### config.mk
export PLATFORM = asap7
export DESIGN_NAME = bin2bcd_seq
export DESIGN_NICKNAME = d
export VERILOG_FILES = /design/src/rtl/bin2bcd_seq.sv
export SDC_FILE = /design/constraint.sdc
export NUM_CORES = 1
export LEC_CHECK = 0
export ABC_AREA = 1
export BUFFER_PORTS_ARGS = -buffer_cell BUFx2_ASAP7_75t_R
export CAP_MARGIN = 20
export CORE_UTILIZATION = 60
export CORNER = TC
export CTS_BUF_LIST = BUFx16f_ASAP7_75t_R
export DETAILED_ROUTE_END_ITERATION = 16
export PLACE_DENSITY = 0.94
export SYNTH_ARGS = -nofsm -noshare
export SYNTH_HDL_FRONTEND = slang
export SYNTH_SLANG_ARGS = --single-unit
### constraint.sdc
# times in ps, capacitances in fF
create_clock -name clk -period 350 [get_ports clk]
set_input_delay 17.5 -clock clk [delete_from_list [all_inputs] [get_ports clk]]
set_output_delay 17.5 -clock clk [all_outputs]
set_load 2 [all_outputs]
### src/rtl/bin2bcd_seq.sv
// bin2bcd_seq: sequential double-dabble converter.
// Converts a W-bit unsigned value into D packed BCD digits with one shift per
// clock. The handshake is start/busy/done. bcd and digit_en hold the last
// completed result, and only the DONE edge or a reset changes them.
module bin2bcd_seq #(
    parameter int unsigned W = 10,
    parameter int unsigned D = 4
) (
    input  logic             clk,
    input  logic             rst_n,
    input  logic             start,
    input  logic [W-1:0]     bin,
    output logic             busy,
    output logic             done,
    output logic [4*D-1:0]   bcd,
    output logic [D-1:0]     digit_en
);

    localparam int unsigned   CW       = $clog2(W + 1);
    localparam logic [CW-1:0] CNT_LOAD = CW'(W);
    localparam logic [CW-1:0] CNT_LAST = CW'(1);
    localparam logic [D-1:0]  EN_RESET = D'(1);

    typedef enum logic [1:0] {
        IDLE  = 2'd0,
        SHIFT = 2'd1,
        DONE  = 2'd2
    } state_t;

    state_t          state_q, state_d;
    logic [W-1:0]    shift_q, shift_d;
    logic [4*D-1:0]  scratch_q, scratch_d;
    logic [4*D-1:0]  scratch_adj;
    logic [CW-1:0]   cnt_q, cnt_d;
    logic [4*D-1:0]  bcd_q, bcd_d;
    logic [D-1:0]    en_q, en_d;
    logic            done_q, done_d;

    // A digit is shown if it or any more significant digit is non-zero.
    // The units digit is always shown, so the value 0 displays as "0".
    function automatic logic [D-1:0] lead_mask(input logic [4*D-1:0] v);
        logic [D-1:0] m;
        logic         seen;
        int unsigned  idx;
        m    = '0;
        seen = 1'b0;
        for (int unsigned i = 0; i < D; i++) begin
            idx    = D - 1 - i;
            seen   = seen | (v[4*idx +: 4] != 4'd0);
            m[idx] = seen;
        end
        m[0] = 1'b1;
        return m;
    endfunction

    // Add-3 correction: any scratch digit >= 5 gets +3, all digits in parallel.
    // The sum stays inside its own nibble.
    always_comb begin
        scratch_adj = scratch_q;
        for (int unsigned k = 0; k < D; k++) begin
            if (scratch_q[4*k +: 4] >= 4'd5) begin
                scratch_adj[4*k +: 4] = scratch_q[4*k +: 4] + 4'd3;
            end
        end
    end

    // FSM next-state logic and datapath updates.
    always_comb begin
        state_d   = state_q;
        shift_d   = shift_q;
        scratch_d = scratch_q;
        cnt_d     = cnt_q;
        bcd_d     = bcd_q;
        en_d      = en_q;
        done_d    = 1'b0;
        case (state_q)
            IDLE: begin
                if (start) begin
                    shift_d   = bin;
                    scratch_d = '0;
                    cnt_d     = CNT_LOAD;
                    state_d   = SHIFT;
                end
            end
            SHIFT: begin
                // The shift MSB enters the corrected scratch LSB. The shift LSB fills with 0.
                {scratch_d, shift_d} = {scratch_adj, shift_q} << 1;
                cnt_d = cnt_q - CNT_LAST;
                if (cnt_q == CNT_LAST) begin
                    state_d = DONE;
                end
            end
            DONE: begin
                bcd_d   = scratch_q;
                en_d    = lead_mask(scratch_q);
                done_d  = 1'b1;
                state_d = IDLE;
            end
            default: begin
                state_d = IDLE;
            end
        endcase
    end

    // State and datapath registers. Reset is synchronous and discards any in-flight conversion.
    always_ff @(posedge clk) begin
        if (!rst_n) begin
            state_q   <= IDLE;
            shift_q   <= '0;
            scratch_q <= '0;
            cnt_q     <= '0;
            bcd_q     <= '0;
            en_q      <= EN_RESET;
            done_q    <= 1'b0;
        end else begin
            state_q   <= state_d;
            shift_q   <= shift_d;
            scratch_q <= scratch_d;
            cnt_q     <= cnt_d;
            bcd_q     <= bcd_d;
            en_q      <= en_d;
            done_q    <= done_d;
        end
    end

    assign busy     = (state_q == SHIFT) || (state_q == DONE);
    assign done     = done_q;
    assign bcd      = bcd_q;
    assign digit_en = en_q;

endmodule
==> results.ini, run 1 <==
[sta]
maxSlewViolCount=0
hold_viol=0
setup_violations=0
fmax_mhz=3335
period_needed_ps=299.8
hold_slack_ps=13.69
fin_tns_setup_ps=0
skew_ps=2.689
period_share_pct=85.67
rsz0062_at_grt=no
worstMarginPinSlew_ps=101.6
maxSlewHeadroom_pct=68.24

[worst_hold_path]
hold_depth=4
hp-start=bin[4]
min_path_type=in -> reg

[logic_synthesis]
ys.flop_type=DFFHQNx1
synth_area_leaders=DFFHQNx1 39%, OA21x2 12%, AOI21x1 11%, NAND2x1 9.4%, INVx1 5.2%
ys_types=29
ys_seq_area_share_pct=38.70
synth_fp_nets=329
synth.most_common_cell=DFFHQNx1
synth.yosys.warnings=1
syn-instance-count=316
netlist_area_sq_um=39.18
synth_top_area_cell=DFFHQNx1
synth_commonest_cells=52 x DFFHQNx1, 47 x INVx1, 46 x OA21x2
async_flop_share_pct=0
syn_area_per_cell_sq_um=0.1240
synth_top_area_share_pct=38.70
synth_seq_cells=52

[drt]
drc_errors=0
drt_iter0_markers=44
drt-m2-wl_um=242
wl_m3_um=321
wl_per_cell_um=1.576
first_pass_iters=3
vias=2542
drt-total-wl_um=632
wl_m4_um=48
drtAntennaViolNets=0
viasPerCell=6.339
top_layer_used=M5

[job]
cap_viol_max_count=0

[setup_path]
path_cells=INVx3 > NOR2x1 > INVx2 > NAND2x1 > BUFx2
cp_num_buf_inv=3
cp_max_fo=19
cp.arrival_ps=282
startpoint=state_q[0]
rr_startpoint=state_q[0]
reg2regPathDepth=5
crit_required_ps=333
crit_family=buffers and inverters
path_depth=5
max_stage_delay_ps=77
worstSetupStartpointType=register
crit_slowest_cell=DFFHQNx1
crit_type=reg -> out
cp-end-kind=output pin

[die]
ios=35
start_util_pct=62.18
dieArea_sq_um=101.6
fp.coreArea_sq_um=63.00
die_w_um=10.08
dieHeight_um=10.08
placementRows=29

[clock_tree]
postCtsResizedCells=0
numClockSinks=52
cts.clk_slew.worst_paths_ps=15
clk_path_buf_depth=2
hold_buffers=0
postCtsSetupBuffers=0
cts_tree=done
clkLatencyLatePin_ps=42
root_buffer=BUFx16f
htreeDepth=2
cts_inserted_buffers=5

[grt]
grtUsageTotal_pct=8.104
grt_pass1_wl_um=1067
grt_pass1_vias=2479
grt_max_degree=30
grt-ovfl-total=0

[final_layout]
num_antenna_cells=0
final_util_pct=69.68
fin_cells=401
fill_cells=316
regArea_sq_um=15.16
multi_input_area_sq_um=19.93
area_growth_pct=12.06
final_cell_area_sq_um=43.90
drive_gt1_share_pct=31.20
nets=355

[power_and_ir_drop]
peakVddDrop_mv=3.803
powerDensity_nw_per_um2=9365
p_leak_nw=41.19

[placed_design]
portBuffers=33
placed_cell_area_sq_um=42.06
dp.cells=393
gpl.final_weighted_congestion=0.5461
hpwlAfterDp_um=474.3

[outcome]
status=finished clean

-- worst register-to-register path: cells and delay by family, from the launching register on --
kind	cells	stage delay, ps
DFF	1	77
buffers and inverters	2	72
AOI/OAI and AO/OA	2	51
and+or+nand+nor	1	41
-- layer usage --
layer / vias to the layer above / GRT usage (%)
M6: 0 / 0
M3: 102 / 17.01
M5: 0 / 2.325
M7: - / 0
M4: 20 / 2.960
M2: 1351 / 17.07
M1: 1069 / -
-- power by group --
part	total [mW]	internal, mW	switching [mW]	leakage, nW
Clock	0.170	0.102	0.0679	2.81
Sequential	0.191	0.186	0.00526	11.5
Combinational	0.0494	0.0205	0.0288	26.9
Total	0.411	0.309	0.102	41.2
-- cells in the final DEF, fill, tap and decap left out, drive strengths merged --
master   n
DFFHQN  52
TIEHI    1
NAND2   42
NOR3     2
INV     54
NAND3    4
AND2     8
AO32     1
AOI211   2
AND4     1
AO21    18
OA211    2
AOI21   37
NOR2    11
OR2      1
AOI22    2
OAI21   11
OR3      2
BUF     42
OA21    46
AND3     4
-- logic make-up after synthesis --
group                  share of synthesized area (%)
DFF                                            38.70
AOI/OAI and AO/OA                              32.82
buffers and inverters                          10.31
and+or+nand+nor                                18.05
other                                         0.1116
-- layout make-up --
cell class	instances	area share (%)
multi-input cells	194	45.40
repair buffers	37	6.543
inverters	51	5.380
clock inverters	3	0.5314
well taps	58	3.853
flip-flops and latches	52	34.54
tie cells	1	0.09963
clock buffers	5	3.653
-- per-stage QoR --
stage               total power, mW  setup slack [ps]
floorplan                    0.2405             116.0
global placement             0.2447             98.91
detailed placement           0.2455             93.71
CTS                          0.4126             50.00
global route                 0.4207             34.79
finish                       0.4111             50.16
-- path summary, 6_finish.rpt --
kind / to / slack [ps]
setup / recovery: busy / 50
hold reg to reg: digit_en[3] / 61
setup reg to reg: digit_en[1] / 96
hold / removal: shift_q[4] / 14
-- registers in the layout, indices dropped and copies added, names as in the netlist --
| register | count |
|---|---|
| bcd | 16 |
| shift_q | 10 |
| done | 1 |
| digit_en | 3 |
| scratch_q | 16 |
| state_q | 2 |
| cnt_q | 4 |
Power figures use the tool's default switching activity.
==> run 2, diff against run 1 <==
--- a/config.mk
+++ b/config.mk
@@ -6,7 +6,7 @@
 export NUM_CORES = 1
 export LEC_CHECK = 0
 export ABC_AREA = 1
-export BUFFER_PORTS_ARGS = -buffer_cell BUFx2_ASAP7_75t_R
+export BUFFER_PORTS_ARGS = -buffer_cell BUFx4_ASAP7_75t_R
 export CAP_MARGIN = 20
 export CORE_UTILIZATION = 60
 export CORNER = TC
==> run 2 against run 1 <==
  * Final cell count fell by 0.25%
  * Sequential share of layout area fell by 0.67 points
  * Final area rose by 2.0%
  * Combinational power rose by 5.1%
  * Setup slack got worse by 3.2 ps
  * Wire length rose by 1.9%
  * Clock power fell by 2%
  * Via count rose by 3.8%
  * Sequential power barely moved
  * Register-to-register slack got worse by 3 ps
  * Non-clock buffer count did not move
  * Utilization rose by 1.4 points
==> results.ini, run 2 (same netlist as run 1, synthesis figures left out) <==
[clock_tree]
postCtsSetupBuffers=0
htreeDepth=2
numClockSinks=52
root_buffer=BUFx16f
hold_buffers=0
cts_tree=done
cts_inserted_buffers=5
cts.clk_slew.worst_paths_ps=12
clkLatencyLatePin_ps=41
clk_path_buf_depth=2
postCtsResizedCells=0

[die]
ios=35
placementRows=29
dieArea_sq_um=101.6
fp.coreArea_sq_um=63.00
dieHeight_um=10.08
die_w_um=10.08
start_util_pct=62.18

[grt]
grt_pass1_vias=2571
grt_max_degree=30
grtUsageTotal_pct=8.196
grt-ovfl-total=0
grt_pass1_wl_um=1097

[placed_design]
portBuffers=33
dp_slack_ps=93.47
hpwlAfterDp_um=459.5
gpl.final_weighted_congestion=0.5339
dp.cells=393
placed_cell_area_sq_um=43.03

[sta]
skew_ps=3.040
setup_violations=0
period_needed_ps=303.0
period_share_pct=86.57
rsz0062_at_grt=no
hold_slack_ps=22.90
maxSlewViolCount=0
fmax_mhz=3300
fin_ws_ps=47.00
hold_viol=0
maxSlewHeadroom_pct=68.71
worstMarginPinSlew_ps=100.1
fin_tns_setup_ps=0

[drt]
top_layer_used=M5
viasPerCell=6.595
wl_m3_um=325
drc_errors=0
drtAntennaViolNets=0
drt-m2-wl_um=239
wl_m4_um=60
drt_iter0_markers=27
first_pass_iters=3
vias=2638
drt-total-wl_um=644
wl_per_cell_um=1.610

[final_layout]
drive_gt1_share_pct=30.99
final_common_cell=DFFHQNx1
area_growth_pct=14.29
fin_cells=400
final_cell_area_sq_um=44.78
nets=355
num_antenna_cells=0
final_util_pct=71.07
fill_cells=330
mostFrequentLayoutCells=52 x DFFHQNx1, 47 x INVx1, 46 x OA21x2

[setup_path]
crit_slowest_cell=DFFHQNx1
crit_type=reg -> out
crit_required_ps=333
rr_startpoint=state_q[0]
max_stage_delay_ps=77
path_cells=INVx3 > NOR2x1 > INVx2 > NAND2x1 > BUFx4
worstSetupStartpointType=register
cp-end-kind=output pin
cp.arrival_ps=286
startpoint=state_q[0]
cp_max_fo=19

[power_and_ir_drop]
p_seq_share_pct=46.8
powerDensity_nw_per_um2=9150
intPower_uw=310.1
p_sw_share_pct=24.31
pwr-share-comb_pct=12.7
p_leak_nw=43.69
clkPwrFrac_pct=40.5
peakVddDrop_mv=3.835
p_total_uw=409.7
p_sw_uw=99.58

[job]
cap_viol_max_count=0

[outcome]
status=finished clean

[worst_hold_path]
min_path_type=in -> reg
hp-start=bin[0]

==> run 2: cell count changes in the layout (fill, tap and decap cells not counted) <==
cell   delta
BUFx2    -33
BUFx4    +33
INVx2     -1
INVx3     +1
INVx5     -1
==> run 2: layer usage <==
layer	up-vias	global-route usage [%]
M7	-	0
M1	1068	-
M4	21	2.839
M6	0	0
M5	0	2.282
M2	1428	17.98
M3	121	16.76
==> run 2: path summary, 6_finish.rpt <==
check | endpoint | slack [ps] | cells past startpoint
min | shift_q[0] | 23 | 3
max | busy | 47 | 5
min reg2reg | digit_en[3] | 60 | 1
max reg2reg | digit_en[1] | 93 | 5
==> run 2: worst max-delay path: cells and delay by family, from the launching register on <==
family,cells,cell delay (ps)
flip-flops,1,77
buffers and inverters,3,101
AND/OR/NAND/NOR,2,62
==> run 2: cell type report <==
| class | count | area, sq um | area share [%] |
|---|---|---|---|
| Tap cell | 58 | 1.691 | 3.777 |
| Multi-Input combinational cell | 194 | 19.93 | 44.51 |
| Tie cell | 1 | 0.04374 | 0.09769 |
| Inverter | 51 | 2.362 | 5.275 |
| Timing Repair Buffer | 37 | 3.835 | 8.564 |
| Sequential cell | 52 | 15.16 | 33.87 |
| Clock inverter | 2 | 0.1458 | 0.3256 |
| Clock buffer | 5 | 1.604 | 3.582 |
==> run 2: power by group through the flow <==
stage	registers (mW)	clock network, mW	logic (mW)
6_report	0.192	0.166	0.0519
5_1_grt	0.192	0.172	0.0544
4_1_cts	0.192	0.167	0.0520
3_5_place_dp	0.196	0	0.0517
3_3_place_gp	0.196	0	0.0510
2_1_floorplan	0.195	0	0.0454
==> run 3, diff against run 2 <==
--- a/config.mk
+++ b/config.mk
@@ -6,13 +6,13 @@
 export NUM_CORES = 1
 export LEC_CHECK = 0
 export ABC_AREA = 1
-export BUFFER_PORTS_ARGS = -buffer_cell BUFx4_ASAP7_75t_R
 export CAP_MARGIN = 20
 export CORE_UTILIZATION = 60
 export CORNER = TC
 export CTS_BUF_LIST = BUFx16f_ASAP7_75t_R
 export DETAILED_ROUTE_END_ITERATION = 16
-export PLACE_DENSITY = 0.94
+export DONT_BUFFER_PORTS = 1
+export PLACE_DENSITY = 0.89
 export SYNTH_ARGS = -nofsm -noshare
 export SYNTH_HDL_FRONTEND = slang
 export SYNTH_SLANG_ARGS = --single-unit
==> run 3 against run 2 <==
  * Clock skew is 0.12 ps lower
  * Sequential share of layout area up 1.8 points
  * Setup slack better by 37 ps
  * Critical path type unchanged
  * Critical endpoint unchanged
  * Highest routed layer unchanged
==> results.ini, run 3 (same netlist as run 1, synthesis figures left out) <==
[die]
dieHeight_um=10.08
ios=35
die_w_um=10.08
dieArea_sq_um=101.6
start_util_pct=62.18
placementRows=29
fp.coreArea_sq_um=63.00

[clock_tree]
postCtsSetupBuffers=0
clk_path_buf_depth=2
cts_tree=done
numClockSinks=52
root_buffer=BUFx16f
cts_inserted_buffers=5
postCtsResizedCells=0
htreeDepth=2
cts.clk_slew.worst_paths_ps=13
clkLatencyLatePin_ps=41

[grt]
grt_max_degree=30
grt_pass1_wl_um=1045
grt_pass1_vias=2334
grtUsageTotal_pct=7.900
grt-ovfl-total=0

[placed_design]
portBuffers=0
dp_slack_ps=105.7
hpwlAfterDp_um=426
gpl.final_weighted_congestion=0.5352
dp.cells=360

[setup_path]
crit_required_ps=333
crit_type=reg -> out
max_stage_delay_ps=76
cp.arrival_ps=248
crit_slowest_cell=DFFHQNx1
crit_top_cell=INVx4
path_cells=INVx4 > NOR2x2 > INVx4 > NAND2x1
worstSetupStartpointType=register
cp-end-kind=output pin
cp_max_fo=29

[sta]
fin_ws_ps=84.26
maxSlewViolCount=0
period_needed_ps=265.7
hold_slack_ps=14.26
fin_tns_setup_ps=0
maxSlewHeadroom_pct=54.71
setup_violations=0
period_share_pct=75.93
worstMarginPinSlew_ps=144.9
hold_viol=0
fmax_mhz=3763
rsz0062_at_grt=no
skew_ps=2.919

[power_and_ir_drop]
powerDensity_nw_per_um2=9997
p_total_uw=424.9
p_leak_nw=38.75
peakVddDrop_mv=2.731

[final_layout]
nets=334
final_common_cell=DFFHQNx1
mostFrequentLayoutCells=52 x DFFHQNx1, 48 x INVx1, 46 x OA21x2
drive_gt1_share_pct=26.40
area_growth_pct=8.487
num_antenna_cells=0
fin_cells=380

[drt]
vias=2491
drt-total-wl_um=632
drt_iter0_markers=27
first_pass_iters=3
wl_per_cell_um=1.663
drc_errors=0
viasPerCell=6.555
drtAntennaViolNets=0

[job]
cap_viol_max_count=0

[worst_hold_path]
min_path_type=in -> reg

[outcome]
status=finished clean

run 3: final timing paths:
path,start,endpoint,slack [ps],depth (start not counted)
setup / recovery,state_q[1],busy,84,4
hold / removal,bin[0],shift_q[0],14,3
setup reg to reg,state_q[1],shift_q[0],85,6
hold reg to reg,digit_en[3],digit_en[3],60,1
run 3: metrics by stage:
stage / util, % / area [sq um]
finish: 67.46 / 42.50
global route: 67.46 / 42.50
CTS: 67.35 / 42.43
detailed placement: 62.86 / 39.60
global placement: 62.86 / 39.60
floorplan: - / 39.18
run 3: repair_timing:
action	in CTS	in global routing
hold endpoints to repair	31	1
endpoints found under the setup margin	0	0
hold buffers	11	1
run 3: metal layers:
layer	GRT usage [%]	part of all wire (%)	wire, um	up-vias
M3	16.14	48	304	116
M6	0	0	0	0
M4	2.839	9.5	60	24
M2	17.07	39	246	1324
M5	2.451	3.2	20	0
M7	0	0	0	-
M1	-	-	-	1027
run 3: power breakdown:
part           switching [mW]  total, mW  internal (mW)
Clock                  0.0665      0.186          0.119
Sequential            0.00516      0.191          0.186
Combinational          0.0281     0.0475         0.0193
run 3: final cells by class:
type / instances / area (sq um)
clock inverters: 2 / 0.1021
inverters: 51 / 2.362
multi-input cells: 194 / 19.93
repair buffers: 16 / 1.283
clock buffers: 6 / 1.925
tie cells: 1 / 0.04374
flip-flops and latches: 52 / 15.16
fillers: 318 / 20.50
well taps: 58 / 1.691
run 3: critical path, delay by kind of cell (launching register included):
kind,cells,cell delay [ps]
buffers and inverters,2,58
DFF,1,76
and+or+nand+nor,2,68
